==> src/rtl/cu_ls_pkg.sv <==
// Shared definitions for the load/store sequencer: opcode constants,
// mem_size encoding, FSM states and a byte-lane mask helper.
package cu_ls_pkg;

  localparam logic [10:0] OP_STUR   = 11'b11111000000;
  localparam logic [10:0] OP_LDUR   = 11'b11111000010;
  localparam logic [10:0] OP_STURW  = 11'b10111000000;
  localparam logic [10:0] OP_LDURSW = 11'b10111000100;
  localparam logic [10:0] OP_STURH  = 11'b01111000000;
  localparam logic [10:0] OP_LDURH  = 11'b01111000010;
  localparam logic [10:0] OP_STURB  = 11'b00111000000;
  localparam logic [10:0] OP_LDURB  = 11'b00111000010;

  typedef enum logic [1:0] {
    SZ_BYTE   = 2'b00,
    SZ_HALF   = 2'b01,
    SZ_WORD   = 2'b10,
    SZ_DOUBLE = 2'b11
  } mem_size_e;

  typedef enum logic [1:0] {
    S_IDLE,
    S_ISSUE,
    S_DONE,
    S_FAULT
  } state_e;

  // Mask covering the low 2**size bytes of a 64-bit value.
  function automatic logic [63:0] size_mask(input logic [1:0] size);
    logic [63:0] m;
    m = '1;
    if (size != 2'b11) m = (64'd1 << (7'd8 << size)) - 64'd1;
    return m;
  endfunction

endpackage

==> src/rtl/ls_decode.sv <==
// Opcode decoder for the load/store sequencer.
// Ports: opcode (IR[31:21]) in; legal_c, load_c, signed_c, size_c out
// (combinational).
module ls_decode
  import cu_ls_pkg::*;
(
  input  logic [10:0] opcode,
  output logic        legal_c,
  output logic        load_c,
  output logic        signed_c,
  output logic [1:0]  size_c
);

  always_comb begin
    legal_c  = 1'b1;
    load_c   = 1'b0;
    signed_c = 1'b0;
    size_c   = SZ_BYTE;
    case (opcode)
      OP_STUR:   size_c = SZ_DOUBLE;
      OP_LDUR:   begin load_c = 1'b1; size_c = SZ_DOUBLE; end
      OP_STURW:  size_c = SZ_WORD;
      OP_LDURSW: begin load_c = 1'b1; signed_c = 1'b1; size_c = SZ_WORD; end
      OP_STURH:  size_c = SZ_HALF;
      OP_LDURH:  begin load_c = 1'b1; size_c = SZ_HALF; end
      OP_STURB:  size_c = SZ_BYTE;
      OP_LDURB:  begin load_c = 1'b1; size_c = SZ_BYTE; end
      default:   legal_c = 1'b0;
    endcase
  end

endmodule

==> src/rtl/cu_ls_seq.sv <==
// Load/store sequencer: decodes an LDUR/STUR-family instruction, splits the
// access into bus-width beats, assembles load data and writes it back.
// Ports: clock, reset_n (sync, active low); start, IR, base_data, store_data
// request inputs; mem_* memory beat interface; busy/done/fault status;
// rf_we/rf_da/rf_wdata register-file writeback. All outputs registered.
module cu_ls_seq
  import cu_ls_pkg::*;
#(
  parameter int unsigned DATA_W   = 64,
  parameter int unsigned BUS_W    = 32,
  parameter int unsigned WAIT_MAX = 15
) (
  input  logic              clock,
  input  logic              reset_n,
  input  logic              start,
  input  logic [31:0]       IR,
  input  logic [DATA_W-1:0] base_data,
  input  logic [DATA_W-1:0] store_data,
  input  logic              mem_ready,
  input  logic [BUS_W-1:0]  mem_rdata,
  output logic              busy,
  output logic              done,
  output logic              fault,
  output logic              mem_req,
  output logic              mem_we,
  output logic [63:0]       mem_addr,
  output logic [BUS_W-1:0]  mem_wdata,
  output logic [1:0]        mem_size,
  output logic              rf_we,
  output logic [4:0]        rf_da,
  output logic [DATA_W-1:0] rf_wdata
);

  localparam int unsigned BUS_B  = BUS_W / 8;
  localparam int unsigned BUS_LG = $clog2(BUS_B);
  localparam int unsigned CNT_W  = $clog2(WAIT_MAX + 1);
  localparam logic [1:0]  BUS_SZ = 2'(BUS_LG);

  state_e           state;
  logic [63:0]      st_data;
  logic [63:0]      acc;
  logic [4:0]       rt;
  logic [1:0]       size;
  logic [1:0]       beat_sz;
  logic             is_load;
  logic             is_signed;
  logic [2:0]       beat;
  logic [2:0]       last_beat;
  logic [CNT_W-1:0] stall;

  logic       dec_legal;
  logic       dec_load;
  logic       dec_signed;
  logic [1:0] dec_size;

  ls_decode u_decode (
    .opcode   (IR[31:21]),
    .legal_c  (dec_legal),
    .load_c   (dec_load),
    .signed_c (dec_signed),
    .size_c   (dec_size)
  );

  // IR[11:10] carry no meaning for these opcodes.
  logic unused_ir;
  assign unused_ir = ^IR[11:10];

  // Effective address and beat geometry for the incoming request.
  logic [63:0] ea_c;
  logic [1:0]  dec_beat_sz_c;
  logic [2:0]  dec_last_c;
  assign ea_c          = 64'(base_data) + {{55{IR[20]}}, IR[20:12]};
  assign dec_beat_sz_c = (dec_size > BUS_SZ) ? BUS_SZ : dec_size;
  assign dec_last_c    = (dec_size > BUS_SZ) ?
                         3'((4'd1 << (dec_size - BUS_SZ)) - 4'd1) : 3'd0;

  // Byte slice k of the store data, on the low lanes, unused lanes zero.
  function automatic logic [BUS_W-1:0] beat_slice(input logic [63:0] data,
                                                  input logic [2:0]  k,
                                                  input logic [1:0]  bsz);
    logic [63:0] sh;
    sh = data >> (32'(k) * BUS_W);
    return BUS_W'(sh & size_mask(bsz));
  endfunction

  // Little-endian load assembly including the beat currently returning.
  logic [63:0] acc_next_c;
  logic [63:0] load_val_c;
  assign acc_next_c = acc | (64'(mem_rdata) << (32'(beat) * BUS_W));

  always_comb begin
    load_val_c = acc_next_c & size_mask(size);
    if (is_signed) load_val_c = {{32{load_val_c[31]}}, load_val_c[31:0]};
  end

  // Sequencer FSM with registered outputs.
  always_ff @(posedge clock) begin
    if (!reset_n) begin
      state     <= S_IDLE;
      st_data   <= '0;
      acc       <= '0;
      rt        <= '0;
      size      <= '0;
      beat_sz   <= '0;
      is_load   <= 1'b0;
      is_signed <= 1'b0;
      beat      <= '0;
      last_beat <= '0;
      stall     <= '0;
      busy      <= 1'b0;
      done      <= 1'b0;
      fault     <= 1'b0;
      mem_req   <= 1'b0;
      mem_we    <= 1'b0;
      mem_addr  <= '0;
      mem_wdata <= '0;
      mem_size  <= '0;
      rf_we     <= 1'b0;
      rf_da     <= '0;
      rf_wdata  <= '0;
    end else begin
      done  <= 1'b0;
      fault <= 1'b0;
      rf_we <= 1'b0;
      case (state)
        S_IDLE: begin
          if (start) begin
            busy <= 1'b1;
            if (dec_legal) begin
              state     <= S_ISSUE;
              st_data   <= 64'(store_data);
              acc       <= '0;
              rt        <= IR[4:0];
              size      <= dec_size;
              beat_sz   <= dec_beat_sz_c;
              is_load   <= dec_load;
              is_signed <= dec_signed;
              beat      <= '0;
              last_beat <= dec_last_c;
              stall     <= '0;
              mem_req   <= 1'b1;
              mem_we    <= !dec_load;
              mem_addr  <= ea_c;
              mem_size  <= dec_beat_sz_c;
              mem_wdata <= dec_load ? '0 :
                           beat_slice(64'(store_data), 3'd0, dec_beat_sz_c);
            end else begin
              state <= S_FAULT;
              fault <= 1'b1;
            end
          end
        end

        S_ISSUE: begin
          if (mem_ready) begin
            acc <= acc_next_c;
            if (beat == last_beat) begin
              state     <= S_DONE;
              done      <= 1'b1;
              mem_req   <= 1'b0;
              mem_we    <= 1'b0;
              mem_addr  <= '0;
              mem_wdata <= '0;
              mem_size  <= '0;
              if (is_load) begin
                rf_we    <= 1'b1;
                rf_da    <= rt;
                rf_wdata <= DATA_W'(load_val_c);
              end
            end else begin
              beat      <= beat + 3'd1;
              stall     <= '0;
              mem_addr  <= mem_addr + 64'(BUS_B);
              mem_wdata <= is_load ? '0 : beat_slice(st_data, beat + 3'd1, beat_sz);
            end
          end else if (stall == CNT_W'(WAIT_MAX - 1)) begin
            // This stalled cycle brings the counter to WAIT_MAX.
            state     <= S_FAULT;
            fault     <= 1'b1;
            mem_req   <= 1'b0;
            mem_we    <= 1'b0;
            mem_addr  <= '0;
            mem_wdata <= '0;
            mem_size  <= '0;
          end else begin
            stall <= stall + CNT_W'(1);
          end
        end

        S_DONE: begin
          state    <= S_IDLE;
          busy     <= 1'b0;
          rf_da    <= '0;
          rf_wdata <= '0;
        end

        S_FAULT: begin
          state <= S_IDLE;
          busy  <= 1'b0;
        end

        default: state <= S_IDLE;
      endcase
    end
  end

endmodule

==> config.mk <==
export PLATFORM = ihp-sg13g2
export DESIGN_NAME = cu_ls_seq
export DESIGN_NICKNAME = d
export VERILOG_FILES = /design/src/rtl/cu_ls_pkg.sv /design/src/rtl/ls_decode.sv /design/src/rtl/cu_ls_seq.sv
export SDC_FILE = /design/constraint.sdc
export NUM_CORES = 1
export LEC_CHECK = 0
export BUFFER_PORTS_ARGS = -buffer_cell sg13g2_buf_2
export CORE_ASPECT_RATIO = 1.2
export CORE_MARGIN = 22
export CORE_UTILIZATION = 53
export CTS_CLUSTER_SIZE = 6
export DETAILED_ROUTE_END_ITERATION = 10
export PLACE_DENSITY = 0.76
export SLEW_MARGIN = 20
export SYNTH_ARGS = -nofsm -noshare
export SYNTH_HDL_FRONTEND = slang
export SYNTH_SLANG_ARGS = --single-unit
==> constraint.sdc <==
create_clock -name clock -period 2 [get_ports clock]
set_clock_uncertainty 0.15 [all_clocks]
set_input_delay 0.4 -clock clock [delete_from_list [all_inputs] [get_ports clock]]
set_output_delay 0.4 -clock clock [all_outputs]
set_load 0.005 [all_outputs]
# After elaboration in Yosys (flattened, before gate mapping)
# Index checks and enable logic that the tools add are counted.
[word_totals]
in_bits = 196
elab_cells = 178
output_inout_bits = 173
reg_bits = 324
[op_classes]
addsub = 9
bitwise_logic = 4
n_lt_le_gt_ge = 1
shifts = 9
n_eq_ne = 26
reduce_logical = 22
n_mux = 85
[op_table]
columns = ["op", "n"]
rows = [
  ["64-bit 2-to-1 mux", 13],
  ["32-bit 2-to-1 mux", 17],
  ["64-bit one-hot mux with 2 select lines", 3],
  ["64-bit by 3-bit adder with 64-bit output (second input constant)", 1],
  ["64-bit adder", 1],
  ["32-bit bitwise AND", 2],
  ["64-bit bitwise AND", 1],
  ["64-bit bitwise OR", 1],
  ["32-bit one-hot mux with 2 select lines", 1],
  ["1-bit by 7-bit << shifter with 32-bit output (first input constant)", 2],
  ["1-bit by 7-bit << shifter with 64-bit output (first input constant)", 1],
  ["32-bit by 8-bit << shifter with 64-bit output", 1],
  ["64-bit by 8-bit right shift with 32-bit output", 1],
  ["32-bit by 1-bit subtractor with 32-bit output (second input constant)", 2],
  ["64-bit by 1-bit subtractor with 64-bit output (second input constant)", 1],
  ["11-bit equality test (second input constant)", 4],
  ["11-bit by 10-bit equality test with 1-bit output (second input constant)", 2],
  ["11-bit by 9-bit equality test with 1-bit output (second input constant)", 2],
  ["2-bit 2-to-1 mux", 11],
  ["4-bit by 2-bit << shifter with 7-bit output (first input constant)", 3],
  ["4-bit 2-to-1 mux", 5],
  ["2-bit inequality test (second input constant)", 9],
  ["1-bit 2-to-1 mux", 17],
  ["4-bit AND reduction", 4],
  ["28 further kinds", 51],
]

# Logic depth before layout (Yosys ltp)
# Gate-level depths: netlist of run 1.
[depth]
depth_word = 18
ltp_mapped = 17

# Modules after synthesis
# A second synthesis of run 1 with hierarchy kept.
[hier_totals]
hier_cells = 2632
area_unflattened_um2 = 37364.3
[modules_own_cells]
columns = ["mod", "area_per_inst_um2", "cells_per_inst", "instances"]
rows = [
  ["cu_ls_seq", 37182.9, 2614, 1],
  ["ls_decode", 181.4, 18, 1],
]

# Worst setup path after synthesis of run 1
# OpenSTA, ideal clock, no wires.
[synth_path]
path_type = "input to register"
start = "input port base_data[23]"
end = "register mem_addr[41]"
n_path_buf = 4
required_time_ps = 1728
path_slack_ps = -141
path_stages = 14
arrival_time_ps = 1868
path_cell_list = "buf_4 > or2_1 > buf_2 > or3_1 > a22oi_1 > buf_4 > nand3_1 > o21ai_1 > buf_4 > nand3_1 > mux2_1 > xnor2_1 > a221oi_1 > nor2_1"
[synth_between]
elab_chain_cells = 4
[synth_rtl]
columns = ["element", "line", "rtl"]
rows = [
  ["start: declaration", "cu_ls_seq.sv:17", "input logic [DATA_W-1:0] base_data,"],
  ["64-bit adder", "cu_ls_seq.sv:72", "assign ea_c = 64'(base_data) + {{55{IR[20]}}, IR[20:12]};"],
  ["64-bit 2-to-1 mux", "cu_ls_seq.sv:129", "if (dec_legal) begin"],
  ["64-bit 2-to-1 mux", "cu_ls_seq.sv:127", "if (start) begin"],
  ["64-bit one-hot mux with 2 select lines", "cu_ls_seq.sv:125", "case (state)"],
  ["end signal: assignment", "cu_ls_seq.sv:173", "mem_addr <= mem_addr + 64'(BUS_B);"],
  ["end: declaration", "cu_ls_seq.sv:26", "output logic [63:0] mem_addr,"],
]
# Every way passes these cells. The select of a mux whose other input is x is not followed.
# A chain may end at the register's enable or synchronous reset.

# Final worst setup path of run 1
[layout_path]
start = "input port IR[20]"
end = "register mem_addr[41]"
[layout_between]
elab_chain_cells = 4
[layout_rtl]
columns = ["element", "line", "rtl"]
rows = [
  ["start: declaration", "cu_ls_seq.sv:16", "input logic [31:0] IR,"],
  ["64-bit adder", "cu_ls_seq.sv:72", ""],
  ["64-bit 2-to-1 mux", "cu_ls_seq.sv:129", ""],
  ["64-bit 2-to-1 mux", "cu_ls_seq.sv:127", ""],
  ["64-bit one-hot mux with 2 select lines", "cu_ls_seq.sv:125", ""],
]
# Every way passes these cells. The select of a mux whose other input is x is not followed.

==> impl_metrics.py, run 1 <==
metrics = {
    "drt": {
        "drt-metal2-wl_um": 54600,
        "wl_metal4_um": 9640,
        "totalWireLength_um": 109000,
        "drc": 0,
        "drt_iter0_markers": 2033,
        "wl_metal3_um": 44300,
        "ant_nets": 0,
        "via_per_inst": 6.18,
        "vias": 23463,
        "first_pass_iters": 5,
        "wire_per_inst_um": 28.6,
    },
    "setup_path": {
        "crit_fanout": 8,
        "crit_type": "input pin to flip-flop",
        "critical_path.slowest_cell": "a221oi_1",
        "endpoint_kind": "flip-flop",
        "cp-start-kind": "input pin",
        "r2r_cells": 13,
        "cp_slowest_stage_delay_ns": 0.20,
        "cp.required_ns": 2.01,
        "crit_path_cell_trace": "buf_16, buf_8, nor2b_2, nand4_1, a22oi_1, nand3_1, o21ai_1, buf_2, nand3_1, mux2_1, xnor2_1, a221oi_1, nor2_1",
        "arrival_ns": 2.16,
        "critPathMostFrequentCell": "nand3_1",
    },
    "yosys": {
        "yosysSeqAreaShare": 0.415,
        "postSynthCellCount": 2650,
        "ys_seq_elements": 321,
        "netlist_area_sq_um": 37900,
        "post_synth.cell_area_avg_sq_um": 14.3,
        "synth_ff_type": "dfrbpq_1",
        "synth-warning-count": 1,
        "synthDistinctLibCells": 38,
    },
    "timing": {
        "fin_ws_ns": -0.154,
        "fin_crit_sh": 1.08,
        "post-route-min-period_ns": 2.15,
        "worst_pin_slew_ns": 0.535,
        "setup-violations-final": 25,
        "max_freq_ghz": 0.464,
        "hold_slack_ns": 0.134,
        "drv_fanout": 0,
        "hold_viol": 0,
        "rsz0062_at_grt": "yes",
        "maxSlewHeadroom": 0.787,
        "slew_violations": 0,
    },
    "run_status": {
        "status": "complete, but fails checks",
        "violations": "negative setup slack",
    },
    "die": {
        "io_pins": 369,
        "start_util": 0.534,
        "die_x_um": 288,
        "die_area_sq_um": 97000,
        "num_rows": 77,
        "tapCellCount": 0,
        "core_sq_um": 71000,
        "dieHeight_um": 337,
    },
    "placed_design": {
        "port_buffers": 361,
        "place_inst": 3678,
        "routabilityCongestion": 0.585,
        "hpwl_um": 88200,
    },
    "run": {
        "cap_violations": 0,
    },
    "grt": {
        "grt_overflow": 0,
        "grt_max_degree": 9,
        "grt_antenna_before_repair": 0,
        "track_usage": 0.141,
        "grt_pass1_vias": 22440,
        "grt_pass1_wl_um": 161000,
    },
    "clock_tree": {
        "clk_latency_ns": 0.29,
        "clockBufferDepth": 3,
        "cts_root_buffer": "buf_16",
        "clk_pin_slew_ns": 0.02,
        "cts_buffers": 63,
        "cts.sinks": 321,
        "cts_hold_buf": 0,
        "cts-htree-levels": 3,
        "cts_tree": "built",
    },
    "power": {
        "max-vdd-ir-drop_uv": 7290,
        "p_leak_nw": 1610,
        "p_per_area_nw_per_um2": 349,
    },
    "worst_hold_path": {
        "holdPathStages": 2,
        "hp-class": "flip-flop to flip-flop",
    },
    "final_layout": {
        "antenna_cells": 0,
        "nFillCells": 3400,
        "final_nets": 3994,
        "final-instance-count-excl-fill": 3799,
        "syn2layout_area_growth_pct": 33.5,
        "drive_gt1_frac": 0.182,
        "fin_util": 0.712,
    },
}
==> flip-flops by register name, summed over array words and instances (netlist names), 2 cells and up <==
signal and count:
rf_wdata 64, rt 5, state 2, mem_wdata 32
beat_sz 2, acc 64, rf_da 5, stall 4
st_data 64, mem_addr 64, mem_size 2, beat 3
==> power by group <==
part | switching [W] | internal (W) | total [W]
clock network | 0.00218 | 0.00475 | 0.00693
logic | 0.000994 | 0.000735 | 0.00173
registers | 0.0000677 | 0.00891 | 0.00897
total | 0.00324 | 0.0144 | 0.0176
==> what timing repair did <==
item	4_1_cts	5_1_grt
resized for setup	19	99
setup endpoints to repair	42	99
pin swaps	27	95
setup buffers	16	41
==> stage by stage <==
stage	setup slack (ns)	power (W)	TNS [ns]	cell area, sq um
floorplan	-0.134	0.00996	-0.928	40200
global placement	-0.406	0.0106	-32.76	46400
detailed placement	-0.420	0.0106	-42.03	46400
CTS	-0.00132	0.0175	-0.00132	49600
global route	-0.132	0.0181	-2.23	50600
finish	-0.154	0.0176	-1.44	50600
==> area by class of cell <==
type / count / area (sq um) / area share
multi-input cells: 1924 / 18900 / 0.375
flip-flops and latches: 321 / 15700 / 0.311
repair buffers: 1106 / 10300 / 0.203
clock buffers: 66 / 2970 / 0.0588
tie cells: 321 / 2330 / 0.0461
inverters: 61 / 334 / 0.00660
==> cell usage after synthesis, types with 49 or more instances <==
cell | instances | area share
nand2_1 | 264 | 0.051
buf_2 | 77 | 0.018
mux2_1 | 50 | 0.024
nand3_1 | 79 | 0.019
xnor2_1 | 49 | 0.019
nor2b_1 | 61 | 0.015
a22oi_1 | 133 | 0.038
nor3_1 | 129 | 0.031
dfrbpq_1 | 321 | 0.42
nand4_1 | 56 | 0.016
inv_1 | 60 | 0.0086
and2_1 | 51 | 0.012
o21ai_1 | 186 | 0.045
buf_1 | 219 | 0.042
nor2_1 | 297 | 0.057
a221oi_1 | 50 | 0.019
a21oi_1 | 242 | 0.058
==> kinds of logic after synthesis <==
kind of cell / share of synthesized area
simple gates: 0.265
compound gates: 0.176
buf+inv: 0.0917
flops: 0.415
xor+xnor: 0.0287
mux: 0.0240
other cells: 0.000192
==> worst max-delay path, delay by kind of cell <==
kind / cells / cell delay, ns
mux: 1 / 0.17
simple gates: 5 / 0.63
compound gates: 3 / 0.56
buf+inv: 3 / 0.29
xor+xnor: 1 / 0.10
==> cells in the final DEF, fill, tap and decap left out, types with 61 or more instances in the layout <==
cell	netlist	final
buf_1	219	563
buf_2	77	443
tiehi	1	321
dfrbpq_1	321	320
nor2_1	297	288
nand2_1	264	260
a21oi_1	242	234
o21ai_1	186	186
a22oi_1	133	133
nor3_1	129	121
nand3_1	79	79
buf_16	2	70
buf_8	12	61
==> final timing paths <==
check	from	endpoint	slack, ns
setup / recovery	IR[20]	mem_addr[41]	-0.15
hold / removal	rf_wdata[17]	rf_wdata[17]	0.13
setup reg to reg	mem_addr[31]	mem_addr[63]	-0.03
hold reg to reg	rf_wdata[17]	rf_wdata[17]	0.13
==> layer usage <==
layer,vias up,share of wire,GRT usage
Metal5,-,0.00039,0
Metal4,14,0.089,0.0152
Metal3,1311,0.41,0.203
Metal2,10721,0.50,0.368
Metal1,11417,-,-
Power figures use the tool's default switching activity.
==> inputs of run 2 (changes only) <==
--- a/config.mk
+++ b/config.mk
@@ -8,10 +8,10 @@
 export BUFFER_PORTS_ARGS = -buffer_cell sg13g2_buf_2
 export CORE_ASPECT_RATIO = 1.2
 export CORE_MARGIN = 22
-export CORE_UTILIZATION = 53
+export CORE_UTILIZATION = 50
 export CTS_CLUSTER_SIZE = 6
 export DETAILED_ROUTE_END_ITERATION = 10
-export PLACE_DENSITY = 0.76
+export PLACE_DENSITY = 0.72
 export SLEW_MARGIN = 20
 export SYNTH_ARGS = -nofsm -noshare
 export SYNTH_HDL_FRONTEND = slang
==> constraint.sdc (replaced) <==
create_clock -name clock -period 2 [get_ports clock]
set_clock_uncertainty 0.15 [all_clocks]
set_input_delay 0.4 -clock clock [delete_from_list [all_inputs] [get_ports clock]]
set_output_delay 0.4 -clock clock [all_outputs]
set_load 0.01 [all_outputs]
==> run 2 against run 1 <==
The flow still finishes with violations (negative setup slack). Register-to-register slack worse by 0.096 ns. Sequential share of layout area barely moved. Global-route usage fell by 0.84 points. Final cell count barely moved. Clock power hardly changed. Setup slack gained 0.028 ns. Critical path depth did not move. Via count decreased by 0.68%. Largest power group unchanged.
==> impl_metrics.py, run 2 (synthesis results as in run 1) <==
metrics = {
    "drt": {
        "wire_per_inst_um": 28.4,
        "ant_nets": 0,
        "vias": 23303,
        "drt_iter0_markers": 1864,
        "totalWireLength_um": 108000,
        "first_pass_iters": 7,
        "drc": 0,
        "via_per_inst": 6.13,
    },
    "setup_path": {
        "crit_path_start": "mem_addr[24]",
        "cp-start-kind": "flip-flop",
        "crit_type": "flip-flop to flip-flop",
        "rr_startpoint": "mem_addr[24]",
        "crit_fanout": 3,
        "arrival_ns": 2.14,
        "cp.required_ns": 2.01,
        "endpoint_kind": "flip-flop",
    },
    "placed_design": {
        "postPlaceCellArea_sq_um": 46100,
        "place_inst": 3665,
        "port_buffers": 361,
        "routabilityCongestion": 0.592,
        "hpwl_um": 87500,
        "pre_cts_ws_ns": -0.456,
    },
    "timing": {
        "maxSlewHeadroom": 0.787,
        "slew_violations": 0,
        "post-route-min-period_ns": 2.13,
        "worst_pin_slew_ns": 0.533,
        "fin_setup_tns_ns": -1.40,
        "setup-violations-final": 27,
        "rsz0062_at_grt": "yes",
        "max_freq_ghz": 0.470,
        "fin_crit_sh": 1.06,
        "fin_ws_ns": -0.126,
        "hold_viol": 0,
        "drv_fanout": 0,
    },
    "grt": {
        "grt_pass1_vias": 22205,
        "grt_max_degree": 9,
        "grt_antenna_before_repair": 0,
        "track_usage": 0.133,
        "grt_overflow": 0,
        "grt_pass1_wl_um": 159000,
    },
    "run_status": {
        "violations": "negative setup slack",
        "status": "complete, but fails checks",
    },
    "die": {
        "core_sq_um": 75000,
        "io_pins": 369,
        "start_util": 0.505,
        "num_rows": 79,
        "die_x_um": 295,
        "tapCellCount": 0,
        "dieHeight_um": 346,
        "die_area_sq_um": 102000,
    },
    "worst_hold_path": {
        "hp-class": "flip-flop to flip-flop",
        "min_from": "rf_wdata[16]",
    },
    "final_layout": {
        "most-common-layout-cells": "buf_1, buf_2, tiehi",
        "drive_gt1_frac": 0.185,
        "antenna_cells": 0,
        "final-instance-count-excl-fill": 3800,
        "final_common_cell": "buf_1",
        "syn2layout_area_growth_pct": 33.6,
        "final_nets": 3989,
        "nFillCells": 3708,
        "design_area_sq_um": 50600,
    },
    "power": {
        "p_leak_nw": 1850,
        "max-vdd-ir-drop_uv": 9310,
        "p_per_area_nw_per_um2": 350,
    },
    "run": {
        "cap_violations": 0,
    },
    "clock_tree": {
        "clockBufferDepth": 3,
        "clk_pin_slew_ns": 0.02,
        "cts_tree": "built",
        "cts.sinks": 321,
        "clk_latency_ns": 0.29,
        "cts_root_buffer": "buf_16",
        "cts_buffers": 63,
        "cts-htree-levels": 3,
    },
}
-- run 2: cell types whose count changed in the layout (fill, tap and decap cells not counted), sizes merged --
cell  change
buf       +1
-- run 2: layout make-up --
type | count | area, sq um | area share
Timing Repair Buffer | 1101 | 10100 | 0.200
Tie cell | 321 | 2330 | 0.0460
Multi-Input combinational cell | 1924 | 19000 | 0.376
Sequential cell | 321 | 15700 | 0.311
Clock buffer | 72 | 3020 | 0.0596
Inverter | 61 | 336 | 0.00663
-- run 2: power breakdown --
part / switching, W / internal (W)
logic: 0.00101 / 0.000750
clock network: 0.00217 / 0.00478
registers: 0.0000687 / 0.00891
-- run 2: stage by stage --
| stage | total power (W) | utilization | hold slack [ns] |
|---|---|---|---|
| 6_report | 0.0177 | 0.675 | 0.137 |
| 4_1_cts | 0.0176 | 0.659 | 0.0793 |
| 3_5_place_dp | 0.0107 | 0.615 | 0.132 |
| 5_1_grt | 0.0181 | 0.675 | 0.0750 |
| 3_3_place_gp | 0.0106 | 0.615 | 0.131 |
| 2_1_floorplan | 0.00998 | - | 0.123 |
-- run 2: routing by layer --
metal | vias to the layer above | wire [um] | part of all wire | GRT usage
Metal2 | 10698 | 54300 | 0.50 | 0.342
Metal3 | 1180 | 44800 | 0.42 | 0.194
Metal4 | 18 | 8600 | 0.080 | 0.0140
Metal1 | 11407 | - | - | -
Metal5 | - | 104 | 0.00096 | 0
-- run 2: worst max-delay path, cell delays in order (launching register included) --
cell and delay [ns]:
dfrbpq_1 0.18, nand3_1 0.15, nor4_2 0.22, buf_2 0.14, nand4_1 0.10, buf_2 0.12, nor3_2 0.19, and4_1 0.25
buf_2 0.11, a21oi_2 0.06, o21ai_1 0.10, nand2_1 0.06, a22oi_1 0.10, nand3_1 0.08
-- run 2: worst paths after layout --
path	end	slack (ns)	cells after the start
worst max-delay path	mem_addr[58]	-0.13	13
worst min-delay path	rf_wdata[16]	0.14	2
worst max register to register	mem_addr[58]	-0.13	13
worst min register to register	rf_wdata[16]	0.14	2
-- run 2: repair_timing --
| action | CTS | global route |
|---|---|---|
| setup buffers | 15 | 52 |
| hold buffers | 0 | 0 |
| pin swaps | 40 | 105 |
| endpoints found under the setup margin | 30 | 62 |
| gates resized for setup | 39 | 117 |
==> inputs of run 3 (changes only) <==
--- a/config.mk
+++ b/config.mk
@@ -6,12 +6,14 @@
 export NUM_CORES = 1
 export LEC_CHECK = 0
 export BUFFER_PORTS_ARGS = -buffer_cell sg13g2_buf_2
+export CAP_MARGIN = 15
 export CORE_ASPECT_RATIO = 1.2
 export CORE_MARGIN = 22
 export CORE_UTILIZATION = 50
+export CTS_CLUSTER_DIAMETER = 40
 export CTS_CLUSTER_SIZE = 6
 export DETAILED_ROUTE_END_ITERATION = 10
-export PLACE_DENSITY = 0.72
+export PLACE_DENSITY_LB_ADDON = 0.08
 export SLEW_MARGIN = 20
 export SYNTH_ARGS = -nofsm -noshare
 export SYNTH_HDL_FRONTEND = slang
==> run 3 against run 2 <==
The run ends with max-fanout violations, negative setup slack unresolved. Largest cell class unchanged. Sequential share of layout area shrank 0.32 points. Final cell count rose by 0.24%. Clock power is 25% higher. Cell area increased by 1.0%. Largest power group unchanged. Utilization increased by 0.68 points. Non-clock buffer count shrank 30. Combinational power barely moved. Wire length shrank 0.38%.
==> impl_metrics.py, run 3 (synthesis results as in run 1) <==
metrics = {
    "run_status": {
        "status": "complete, but fails checks",
        "violations": "max-fanout violations, negative setup slack",
    },
    "drt": {
        "drt-metal2-wl_um": 55500,
        "drc": 0,
        "via_per_inst": 6.11,
        "totalWireLength_um": 107000,
        "wire_per_inst_um": 28.2,
        "vias": 23283,
        "drt_iter0_markers": 1683,
        "ant_nets": 0,
        "first_pass_iters": 5,
        "routed.top_layer": "Metal5",
        "wl_metal4_um": 7220,
        "wl_metal3_um": 44600,
    },
    "run": {
        "cap_violations": 0,
    },
    "setup_path": {
        "crit_end": "mem_addr[25]",
        "endpoint_kind": "flip-flop",
        "rr_startpoint": "mem_addr[18]",
        "critical_path.slowest_cell": "mux2_1",
        "r2r_slack_ns": -0.02,
        "r2r-end": "mem_addr[31]",
        "cp-start-kind": "input pin",
        "cp_slowest_stage_delay_ns": 0.20,
        "r2r_cells": 14,
        "cp.required_ns": 2.04,
        "arrival_ns": 2.10,
        "crit_type": "input pin to flip-flop",
        "crit_path_cell_trace": "buf_16, or2_1, nand3_1, a21oi_2, o21ai_1, buf_2, buf_2, buf_8, a22oi_1, mux2_1, xnor2_1, a22oi_1, o21ai_1, and2_1",
        "crit_fanout": 4,
        "crit_path_start": "base_data[4]",
    },
    "timing": {
        "setup-violations-final": 21,
        "rsz0062_at_grt": "yes",
        "fin_ws_ns": -0.0598,
        "hold_slack_ns": 0.110,
        "hold_viol": 0,
        "fin_setup_tns_ns": -0.577,
        "fin_crit_sh": 1.03,
        "maxSlewHeadroom": 0.791,
        "worst_pin_slew_ns": 0.523,
        "slew_violations": 0,
        "post-route-min-period_ns": 2.06,
        "drv_fanout": 1,
        "max_freq_ghz": 0.485,
    },
    "final_layout": {
        "antenna_cells": 0,
        "drive_gt1_frac": 0.191,
        "final_common_cell": "buf_1",
        "design_area_sq_um": 51100,
        "final_nets": 3977,
        "nFillCells": 3837,
        "syn2layout_area_growth_pct": 34.9,
        "most-common-layout-cells": "buf_1, buf_2, tiehi",
    },
    "die": {
        "start_util": 0.505,
        "core_sq_um": 75000,
        "io_pins": 369,
        "die_x_um": 295,
        "tapCellCount": 0,
        "dieHeight_um": 346,
        "die_area_sq_um": 102000,
        "num_rows": 79,
    },
    "grt": {
        "track_usage": 0.134,
        "grt_pass1_wl_um": 160000,
        "grt_pass1_vias": 22297,
        "grt_antenna_before_repair": 0,
        "grt_max_degree": 17,
        "grt_overflow": 0,
    },
    "placed_design": {
        "routabilityCongestion": 0.593,
        "port_buffers": 361,
        "postPlaceCellArea_sq_um": 46100,
        "hpwl_um": 87100,
    },
    "power": {
        "p_leak_nw": 1800,
        "p_per_area_nw_per_um2": 380,
        "max-vdd-ir-drop_uv": 9620,
    },
    "clock_tree": {
        "clockBufferDepth": 3,
        "clk_pin_slew_ns": 0.02,
        "cts_tree": "built",
        "clk_latency_ns": 0.31,
        "cts.sinks": 321,
        "cts_hold_buf": 0,
        "cts-htree-levels": 4,
        "cts_root_buffer": "buf_16",
        "cts_buffers": 81,
    },
    "worst_hold_path": {
        "hp-class": "input pin to flip-flop",
    },
}
[run 3: cell types whose count changed in the layout (fill, tap and decap cells not counted), moves of 4 or more]
cell and change:
nor2_1 -4, buf_16 +16, nand2_1 +5, inv_1 +11
dfrbpq_1 +4, dfrbpq_2 -4, buf_2 +12, buf_1 -32
buf_8 -7, nor2_2 +4, nand2_2 -5, inv_2 +9
[run 3: repair_timing]
action                     CTS  global route
cloned                       0             0
pin swaps                    6           128
gates resized for setup      5           104
setup buffers                3            45
setup endpoints to repair    6            51
hold endpoints to repair     0             0
[run 3: worst min-delay path by stage]
stage	startpoint	to	slack [ns]	cells after the start
2_1_floorplan	rt[4]	rf_da[4]	0.12	2
3_3_place_gp	rf_wdata[25]	rf_wdata[25]	0.13	2
3_5_place_dp	rf_wdata[25]	rf_wdata[25]	0.13	2
4_1_cts	store_data[60]	st_data[60]	0.06	3
5_1_grt	store_data[43]	st_data[43]	0.07	3
6_report	store_data[60]	st_data[60]	0.11	3
[run 3: layer usage]
metal   GRT usage  up-vias
Metal2      0.352    10836
Metal1          -    11428
Metal5          0        -
Metal3      0.194     1007
Metal4    0.00838       12
[run 3: per-stage QoR]
stage	cells	utilization	setup WS, ns	power [W]
after detailed placement	3653	0.614	-0.400	0.0107
after global placement	3652	0.614	-0.376	0.0107
final	3809	0.682	-0.0598	0.0194
after CTS	3767	0.668	-0.00745	0.0193
after global routing	3809	0.682	-0.120	0.0199
after floorplan	2970	-	-0.134	0.00998
[run 3: where the power goes]
| part | internal (W) | switching [W] | total (W) |
|---|---|---|---|
| logic | 0.000743 | 0.00101 | 0.00175 |
| registers | 0.00891 | 0.0000756 | 0.00899 |
| clock network | 0.00618 | 0.00251 | 0.00869 |
[run 3: area by class of cell]
class | instances | area [sq um] | share of cell area
repair buffers | 1071 | 9720 | 0.190
tie cells | 321 | 2330 | 0.0456
flip-flops and latches | 321 | 15700 | 0.308
clock buffers | 89 | 3850 | 0.0753
inverters | 61 | 334 | 0.00653
clock inverters | 22 | 149 | 0.00291
multi-input cells | 1924 | 19000 | 0.372
[run 3: worst max-delay path, delay by kind of cell]
kind | cells | cell delay [ns]
compound gates | 5 | 0.63
simple gates | 3 | 0.40
buf+inv | 4 | 0.33
mux | 1 | 0.20
xor+xnor | 1 | 0.15
